[src/rtl/mem_seq_pkg.sv]
// mem_seq_pkg: shared state encoding, grant IDs and arbitration helper for the MDR/MAR memory sequencer.
package mem_seq_pkg;

   typedef enum logic [2:0] {
      S_IDLE     = 3'd0,
      S_LOAD_MAR = 3'd1,
      S_WR_LOAD  = 3'd2,
      S_MEM_WAIT = 3'd3,
      S_CAPTURE  = 3'd4,
      S_DRIVE    = 3'd5,
      S_FINISH   = 3'd6,
      S_ABORT    = 3'd7
   } state_t;

   localparam logic GRANT_FETCH = 1'b0;
   localparam logic GRANT_DATA  = 1'b1;

   localparam int DEFAULT_TIMEOUT_CYCLES = 16;

   // Alternating priority on contention, otherwise whoever is pending wins.
   function automatic logic pick_winner(input logic f, input logic d, input logic last);
      return (f && d) ? ~last : d;
   endfunction

endpackage

[src/rtl/mem_timeout_ctr.sv]
// mem_timeout_ctr: MEM_WAIT cycle counter with clear priority and a terminal-count flag.
module mem_timeout_ctr #(
   parameter int TO_W  = 8,
   parameter int LIMIT = 16
) (
   input  logic clock,
   input  logic clear,
   input  logic inc,
   input  logic clr,
   output logic expired
);

   logic [TO_W-1:0] cnt_q, cnt_d;

   always_comb cnt_d = clr ? '0 : inc ? cnt_q + 1'b1 : cnt_q;

   always_ff @(posedge clock or negedge clear)
      if (!clear) cnt_q <= '0;
      else        cnt_q <= cnt_d;

   assign expired = (cnt_q == TO_W'(LIMIT - 1));

endmodule

[src/rtl/mdr_mem_sequencer.sv]
// mdr_mem_sequencer: arbitrates fetch/data requesters and sequences MAR/MDR strobes and the memory handshake.
module mdr_mem_sequencer
   import mem_seq_pkg::*;
#(
   parameter int TIMEOUT_CYCLES = DEFAULT_TIMEOUT_CYCLES,
   parameter int TO_W           = 8
) (
   input  logic clock,
   input  logic clear,
   input  logic fetch_req,
   input  logic data_rd_req,
   input  logic data_wr_req,
   input  logic mem_ready,
   output logic mar_in,
   output logic mdr_enable,
   output logic mdr_read,
   output logic mdr_out,
   output logic mem_rd,
   output logic mem_wr,
   output logic grant_fetch,
   output logic grant_data,
   output logic fetch_done,
   output logic data_done,
   output logic err,
   output logic busy
);

   state_t state_q, state_d;
   logic   grant_q, grant_d;
   logic   last_q, last_d;
   logic   wr_q, wr_d;
   logic   to_inc, to_clr, expired;
   logic   data_req, winner, done;

   assign data_req = data_rd_req | data_wr_req;
   assign winner   = pick_winner(fetch_req, data_req, last_q);

   mem_timeout_ctr #(
      .TO_W (TO_W),
      .LIMIT(TIMEOUT_CYCLES)
   ) u_timeout (
      .clock  (clock),
      .clear  (clear),
      .inc    (to_inc),
      .clr    (to_clr),
      .expired(expired)
   );

   always_comb begin
      state_d = state_q;
      grant_d = grant_q;
      last_d  = last_q;
      wr_d    = wr_q;
      to_inc  = (state_q == S_MEM_WAIT) && !mem_ready && !expired;
      to_clr  = !to_inc;
      case (state_q)
         S_IDLE:
            if (fetch_req || data_req) begin
               grant_d = winner;
               last_d  = winner;
               wr_d    = (winner == GRANT_DATA) && data_wr_req;
               state_d = S_LOAD_MAR;
            end
         S_LOAD_MAR: state_d = wr_q ? S_WR_LOAD : S_MEM_WAIT;
         S_WR_LOAD:  state_d = S_MEM_WAIT;
         // A ready on the terminal-count cycle still completes normally.
         S_MEM_WAIT: state_d = mem_ready ? (wr_q ? S_FINISH : S_CAPTURE) : expired ? S_ABORT : S_MEM_WAIT;
         S_CAPTURE:  state_d = S_DRIVE;
         default:    state_d = S_IDLE;
      endcase
   end

   always_ff @(posedge clock or negedge clear)
      if (!clear) begin
         state_q <= S_IDLE;
         grant_q <= GRANT_FETCH;
         last_q  <= GRANT_FETCH;
         wr_q    <= 1'b0;
      end else begin
         state_q <= state_d;
         grant_q <= grant_d;
         last_q  <= last_d;
         wr_q    <= wr_d;
      end

   assign busy        = (state_q != S_IDLE);
   assign done        = (state_q == S_DRIVE) || (state_q == S_FINISH) || (state_q == S_ABORT);
   assign mar_in      = (state_q == S_LOAD_MAR);
   assign mdr_enable  = (state_q == S_WR_LOAD) || (state_q == S_CAPTURE);
   assign mdr_read    = (state_q == S_CAPTURE);
   assign mdr_out     = (state_q == S_DRIVE);
   assign mem_rd      = (state_q == S_MEM_WAIT) && !wr_q;
   assign mem_wr      = (state_q == S_MEM_WAIT) && wr_q;
   assign grant_fetch = busy && (grant_q == GRANT_FETCH);
   assign grant_data  = busy && (grant_q == GRANT_DATA);
   assign fetch_done  = done && (grant_q == GRANT_FETCH);
   assign data_done   = done && (grant_q == GRANT_DATA);
   assign err         = (state_q == S_ABORT);

endmodule

[config.mk]
export PLATFORM = asap7
export DESIGN_NAME = mdr_mem_sequencer
export DESIGN_NICKNAME = d
export VERILOG_FILES = /design/src/rtl/mem_seq_pkg.sv /design/src/rtl/mem_timeout_ctr.sv /design/src/rtl/mdr_mem_sequencer.sv
export SDC_FILE = /design/constraint.sdc
export NUM_CORES = 1
export LEC_CHECK = 0
export BUFFER_PORTS_ARGS = -buffer_cell BUFx4_ASAP7_75t_R
export CAP_MARGIN = 15
export CORE_MARGIN = 1
export CORE_UTILIZATION = 54
export CORNER = WC
export DETAILED_ROUTE_END_ITERATION = 10
export PLACE_DENSITY = 0.82
export SLEW_MARGIN = 20
export SYNTH_ARGS = -nofsm -noshare
export SYNTH_HDL_FRONTEND = slang
export SYNTH_SLANG_ARGS = --single-unit
[constraint.sdc]
# times in ps, capacitances in fF
create_clock -name clock -period 450 [get_ports clock]
set_input_delay 22.5 -clock clock [delete_from_list [all_inputs] [get_ports clock]]
set_output_delay 22.5 -clock clock [all_outputs]
set_load 10 [all_outputs]
# Word-level counts from Yosys, hierarchy flattened
# Index checks and enable logic that the tools add are counted.
[totals] latchBits=0 output_inout_bits=12 wordCells=44 in_bits=6 ram_bits=0 romBits=0 memories=0 reg_bits=13
[op_classes] mux=8 bitwise=2 add_sub_neg=1 magnitude_cmp=0 n_div=0 n_eq_ne=9 reduce_logical=20 n_shift=0 mul=0
[ops] operator="$pmux W3 S5" count=1
[ops] operator="$eq A3 B3 Y1 const B" count=4
[ops] operator="$logic_and A1 B1 Y1" count=10
[ops] operator="$mux W3" count=3
[ops] operator="$add A8 B1 Y8 const B" count=1
[ops] operator="$eq A8 B4 Y1 const B" count=1
[ops] operator="$mux W8" count=1
[ops] operator="$eq A3 B2 Y1 const B" count=2
[ops] operator="$logic_or A1 B1 Y1" count=4
[ops] operator="$eq A3 B1 Y1 const B" count=1
[ops] operator="$logic_not A1 Y1" count=3
[ops] operator="$logic_not A3 Y1" count=1
[ops] operator="$reduce_bool A3 Y1" count=1
[ops] operator="$mux W1" count=2
[ops] operator="$mux W2" count=1
[ops] operator="$ne A2 B2 Y1 const B" count=1
[ops] operator="$reduce_and A2 Y1" count=1
[ops] operator="$not A1 Y1" count=1
[ops] operator="$or A1 B1 Y1" count=1

# Longest topological paths before layout
[logic_depth] word_depth=4 mapped_depth=6 depth_no_buf=4

# Hierarchy
# From an unflattened synthesis, not the netlist that was laid out.
[hier_totals] cells_unflattened=89 area_unflattened_um2=11.897
[by_module_without_submodules] module="mdr_mem_sequencer" seq_area_each_um2=1.895 cells_each=51 area_per_inst_um2=6.065 instances=1
[by_module_without_submodules] module="mem_timeout_ctr" seq_area_each_um2=3.033 cells_each=38 area_per_inst_um2=5.832 instances=1

# Worst setup path after synthesis
# OpenSTA, ideal clock, no wires.
[synth_timing] path_kind="reg-to-reg" from="reg u_timeout.cnt_q[0]" to="reg u_timeout.cnt_q[7]" required_ps=416.8 path_stages_with_launch=5 synth_period_minus_slack_ps=381.5 t_arrival_ps=348.3 n_path_buf=0 slack_ps=68.5 setup_ps=33.2 cell_sequence="DFFASRHQNx1 -> OR4x1 -> OR4x1 -> XOR2x2 -> AND2x4"
[synth_between] elab_chain_cells=4 word_cells_on_any_way=5 cone_classes="add/sub: 1; eq/ne: 1; mux: 1; reduce/logical: 2"
[synth_rtl] item="from (decl)" line_no="mem_timeout_ctr.sv:13" text="logic [TO_W-1:0] cnt_q, cnt_d;"
[synth_rtl] item="from (signal assigned)" line_no="mem_timeout_ctr.sv:19" text="else cnt_q <= cnt_d;"
[synth_rtl] item="parallel branches: the longest is 3 deep, another holds $add A8 B1 Y8"
[synth_rtl] item="$mux W8 *" line_no="mem_timeout_ctr.sv:15" text="always_comb cnt_d = clr ? '0 : inc ? cnt_q + 1'b1 : cnt_q;"
[synth_rtl] item="named net u_timeout.cnt_d[7]" line_no="mem_timeout_ctr.sv:13"
# Mark *: on every way through the listed nets, which the timed path passes.
# A chain may end at the register's enable or synchronous reset.

# Final worst setup path
[layout_timing] from="reg state_q[2]" to="out mdr_enable"
[layout_between] elab_chain_cells=2 word_cells_on_any_way=3 cone_classes="eq/ne: 2; reduce/logical: 1"
[layout_rtl] item="from (decl)" line_no="mdr_mem_sequencer.sv:28" text="state_t state_q, state_d;"
[layout_rtl] item="from (signal assigned)" line_no="mdr_mem_sequencer.sv:80" text="state_q <= state_d;"
[layout_rtl] item="$eq A3 B2 Y1 / $eq A3 B3 Y1 (equally long branches)" line_no="mdr_mem_sequencer.sv:89" text="assign mdr_enable = (state_q == S_WR_LOAD) || (state_q == S_CAPTURE);"
[layout_rtl] item="$logic_or A1 B1 Y1 *" line_no="mdr_mem_sequencer.sv:89"
[layout_rtl] item="to (decl)" line_no="mdr_mem_sequencer.sv:15" text="output logic mdr_enable,"
# Mark *: on every way between the ends. The rest lies on a longest branch, timed or not.

==> impl_metrics.csv <==
group,metric,value,unit
status,outcome,"finished, final reports clean",
setup_path,cp.required,428,ps
setup_path,cp_top_family,"flip-flops",
run,drv_cap,0,
yosys,yosys.area_share.simple,0.304,
detailed_routing,dr_total_vias,814,
cts,clk_pin_slew,34,ps
cts,numCtsBuffers,3,
detailed_routing,route.m3.wl,95,um
power,p_sw_frac,0.514,
detailed_routing,drtIter0Drc,11,
setup_path,r2r_setup_slack,77,ps
detailed_routing,wirelength,179,um
worst_hold_path,min_from,"data_rd_req",
floorplan,die_area,43.5,sq um
setup_path,cpPeakStageDelay,133,ps
detailed_routing,postRouteAntennaNets,0,
yosys,async_reset_ff_frac,1.00,
cts,cts_hold_buffers,2,
cts,clk-insertion-delay-late,60,ps
power,internal-power,79.2,uW
detailed_routing,wl_per_cell,1.23,um
final_layout,multiInputGateArea,5.34,sq um
floorplan,core_area,19.6,sq um
setup_path,crit_cells,4,
final_layout,final_net_count,121,
setup_path,crit_chain,"BUFx2 -> XOR2x2 -> AND2x2 -> BUFx4",
sta,rsz0062_at_grt,"no",
yosys,syn_area,11.4,sq um
yosys,ys.flop_type,"DFFASRHQNx1",
sta,fmax,2.46,GHz
yosys,yosys.area.top_type,"DFFASRHQNx1",
setup_path,critPathCaptureType,"output pin",
place,dp_cells,140,
cts,postCtsSetupBuffers,0,
yosys,synth-compound-area-share,0.121,
final_layout,regArea,4.93,sq um
sta,tightest_slew,109,ps
sta,hold_viol,0,
sta,setup_tns,0,ps
sta,relSlewSlack,0.659,
grt,grt_usage,0.0563,
yosys,yosys_register_bits,13,
grt,grt_first_pass_wirelength,312,um
setup_path,critPathLaunchType,"register",
detailed_routing,drtPass1Iterations,2,
yosys,yosysMostFrequentCell,"DFFASRHQNx1",
yosys,yosysWarningCount,1,
yosys,synth_top_area_frac,0.432,
worst_hold_path,hold_class,"input pin to register",
final_layout,nFillCells,114,
power,share_comb_of_total_power,0.660,
cts,cts_tree,"done",
final_layout,instances_no_fill,146,
power,irDropWorstVdd,6.11,mV
power,leakage,163,nW
cts,clock-root-buffer,"BUFx2",
power,p_clk_frac,0.093,
place,port_buffers,17,
floorplan,fp-row-count,16,
power,seq_power_share,0.248,
setup_path,critical_path.max_fanout,8,
yosys,synth_comb_area_leader,"simple AND/OR/NAND/NOR gates",
sta,finalCritPeriodShare,0.904,
yosys,post_synth.cell_area_avg,0.139,sq um
cts,htreeDepth,1,
setup_path,worst_ep_arrival_time,384,ps
cts,cts.sinks,13,
yosys,ys_seq_area_frac,0.432,
sta,skew,4.09,ps
grt,grt_max_degree,14,
sta,finalMaxSlewViolations,0,
yosys,synth-xor-area-share,0.0422,
sta,period_needed,407,ps
power,p_per_area,11200,mW/mm^2
grt,grt_pass1_vias,788,
floorplan,dieWidth,6.59,um
sta,setup_violations,0,
place,pre_cts_ws,83.5,ps
yosys,syn_inst,82,
cts,clk_path_buf_depth,2,
power,power_switching,83.8,uW
worst_hold_path,min_path_cells,3,
final_layout,antenna_cells,0,
setup_path,reg2reg_depth,4,
yosys,synth_common_cells,"DFFASRHQNx1, AND3x1, INVx1",
final_layout,syn_to_final_growth,28.1,%
setup_path,crit_type,"register to output pin",
yosys,synth-adder-area-share,0,
setup_path,reg2reg_from,"u_timeout.cnt_q[0]",
grt,overflow,0,
floorplan,die_y,6.59,um
detailed_routing,drc,0,
cts,cts_resized,0,
floorplan,io_pins,18,
place,dp_hpwl,144,um
setup_path,critical_path.slowest_cell,"DFFASRHQNx1",
detailed_routing,wl_m4,13,um
final_layout,drive_above_1_share,0.377,
setup_path,path_buf_inv,2,
detailed_routing,via_per_inst,5.58,
sta,fin_ws,43.1,ps
setup_path,crit_start,"state_q[2]",
yosys,synth_area_leaders,"DFFASRHQNx1, AND3x1, NAND2x1",
detailed_routing,m2_length,61,um
place,globalplace.congestion,0.499,
yosys,synth.distinct_cells,24,
floorplan,initial_core_util,0.582,
power groups by stage:
stage          Sequential [mW]  Combinational (mW)  Clock (mW)
4_1_cts                 0.0405               0.108      0.0153
5_1_grt                 0.0412               0.111      0.0163
6_report                0.0404               0.108      0.0151
2_1_floorplan           0.0334               0.101           0
3_5_place_dp            0.0411               0.108           0
3_3_place_gp            0.0407               0.107           0
cells in the final DEF (no fill, tap or decap), drive strengths merged:
| cell type | instances |
|---|---|
| AND3 | 13 |
| AND4 | 1 |
| DFFASRHQN | 13 |
| OR4 | 3 |
| AOI21 | 1 |
| NOR2 | 4 |
| XOR2 | 3 |
| OR2 | 1 |
| INV | 9 |
| OR3 | 3 |
| OA21 | 1 |
| AO21 | 4 |
| AND2 | 6 |
| OA211 | 4 |
| OAI21 | 3 |
| NAND2 | 6 |
| TIEHI | 13 |
| BUF | 26 |
registers in the layout (all words and copies together), names as in the netlist:
signal	cells
last_q	1
state_q	3
wr_q	1
u_timeout.cnt_q	8
final cells by class:
class | count | area share
clock buffer | 4 | 0.0200
inverter | 9 | 0.0309
multi-input combinational | 53 | 0.365
sequential | 13 | 0.337
tap | 32 | 0.0639
tie | 13 | 0.0389
timing repair buffer | 22 | 0.144
worst paths after layout:
kind | end
setup / recovery | mdr_enable
hold / removal | wr_q
setup reg to reg | u_timeout.cnt_q[7]
hold reg to reg | u_timeout.cnt_q[3]
max in group asynchronous | wr_q
min in group asynchronous | u_timeout.cnt_q[2]
cells by family (layout without fill, tap and decap cells):
group	Yosys count	after routing
other	1	13
xor gates and xnor gates	3	3
AOI/OAI and AO/OA	13	13
and+or+nand+nor	37	37
buffers and inverters	15	35
DFF	13	13
routing by layer:
layer,vias up,GRT usage,share of wire
M1,321,-,-
M7,-,0,0
M5,0,0.0193,0.050
M3,47,0.119,0.53
M4,18,0.0257,0.073
M6,0,0,0
M2,428,0.110,0.34
worst register-to-register path: stages, from the launching register on:
cell,delay (ps)
DFFASRHQNx1,120
OR4x1,74
OR4x1,69
XOR2x2,56
AND2x4,26
through the flow:
stage | utilization | hold slack [ps] | area, sq um | total power, mW
4_1_cts | 0.746 | 5.43 | 14.6 | 0.164
2_1_floorplan | - | -5.75 | 11.9 | 0.135
3_3_place_gp | 0.723 | 31.9 | 14.2 | 0.148
3_5_place_dp | 0.723 | 32.1 | 14.2 | 0.149
6_report | 0.746 | 5.83 | 14.6 | 0.163
5_1_grt | 0.746 | 3.35 | 14.6 | 0.168
Power figures use the tool's default switching activity.
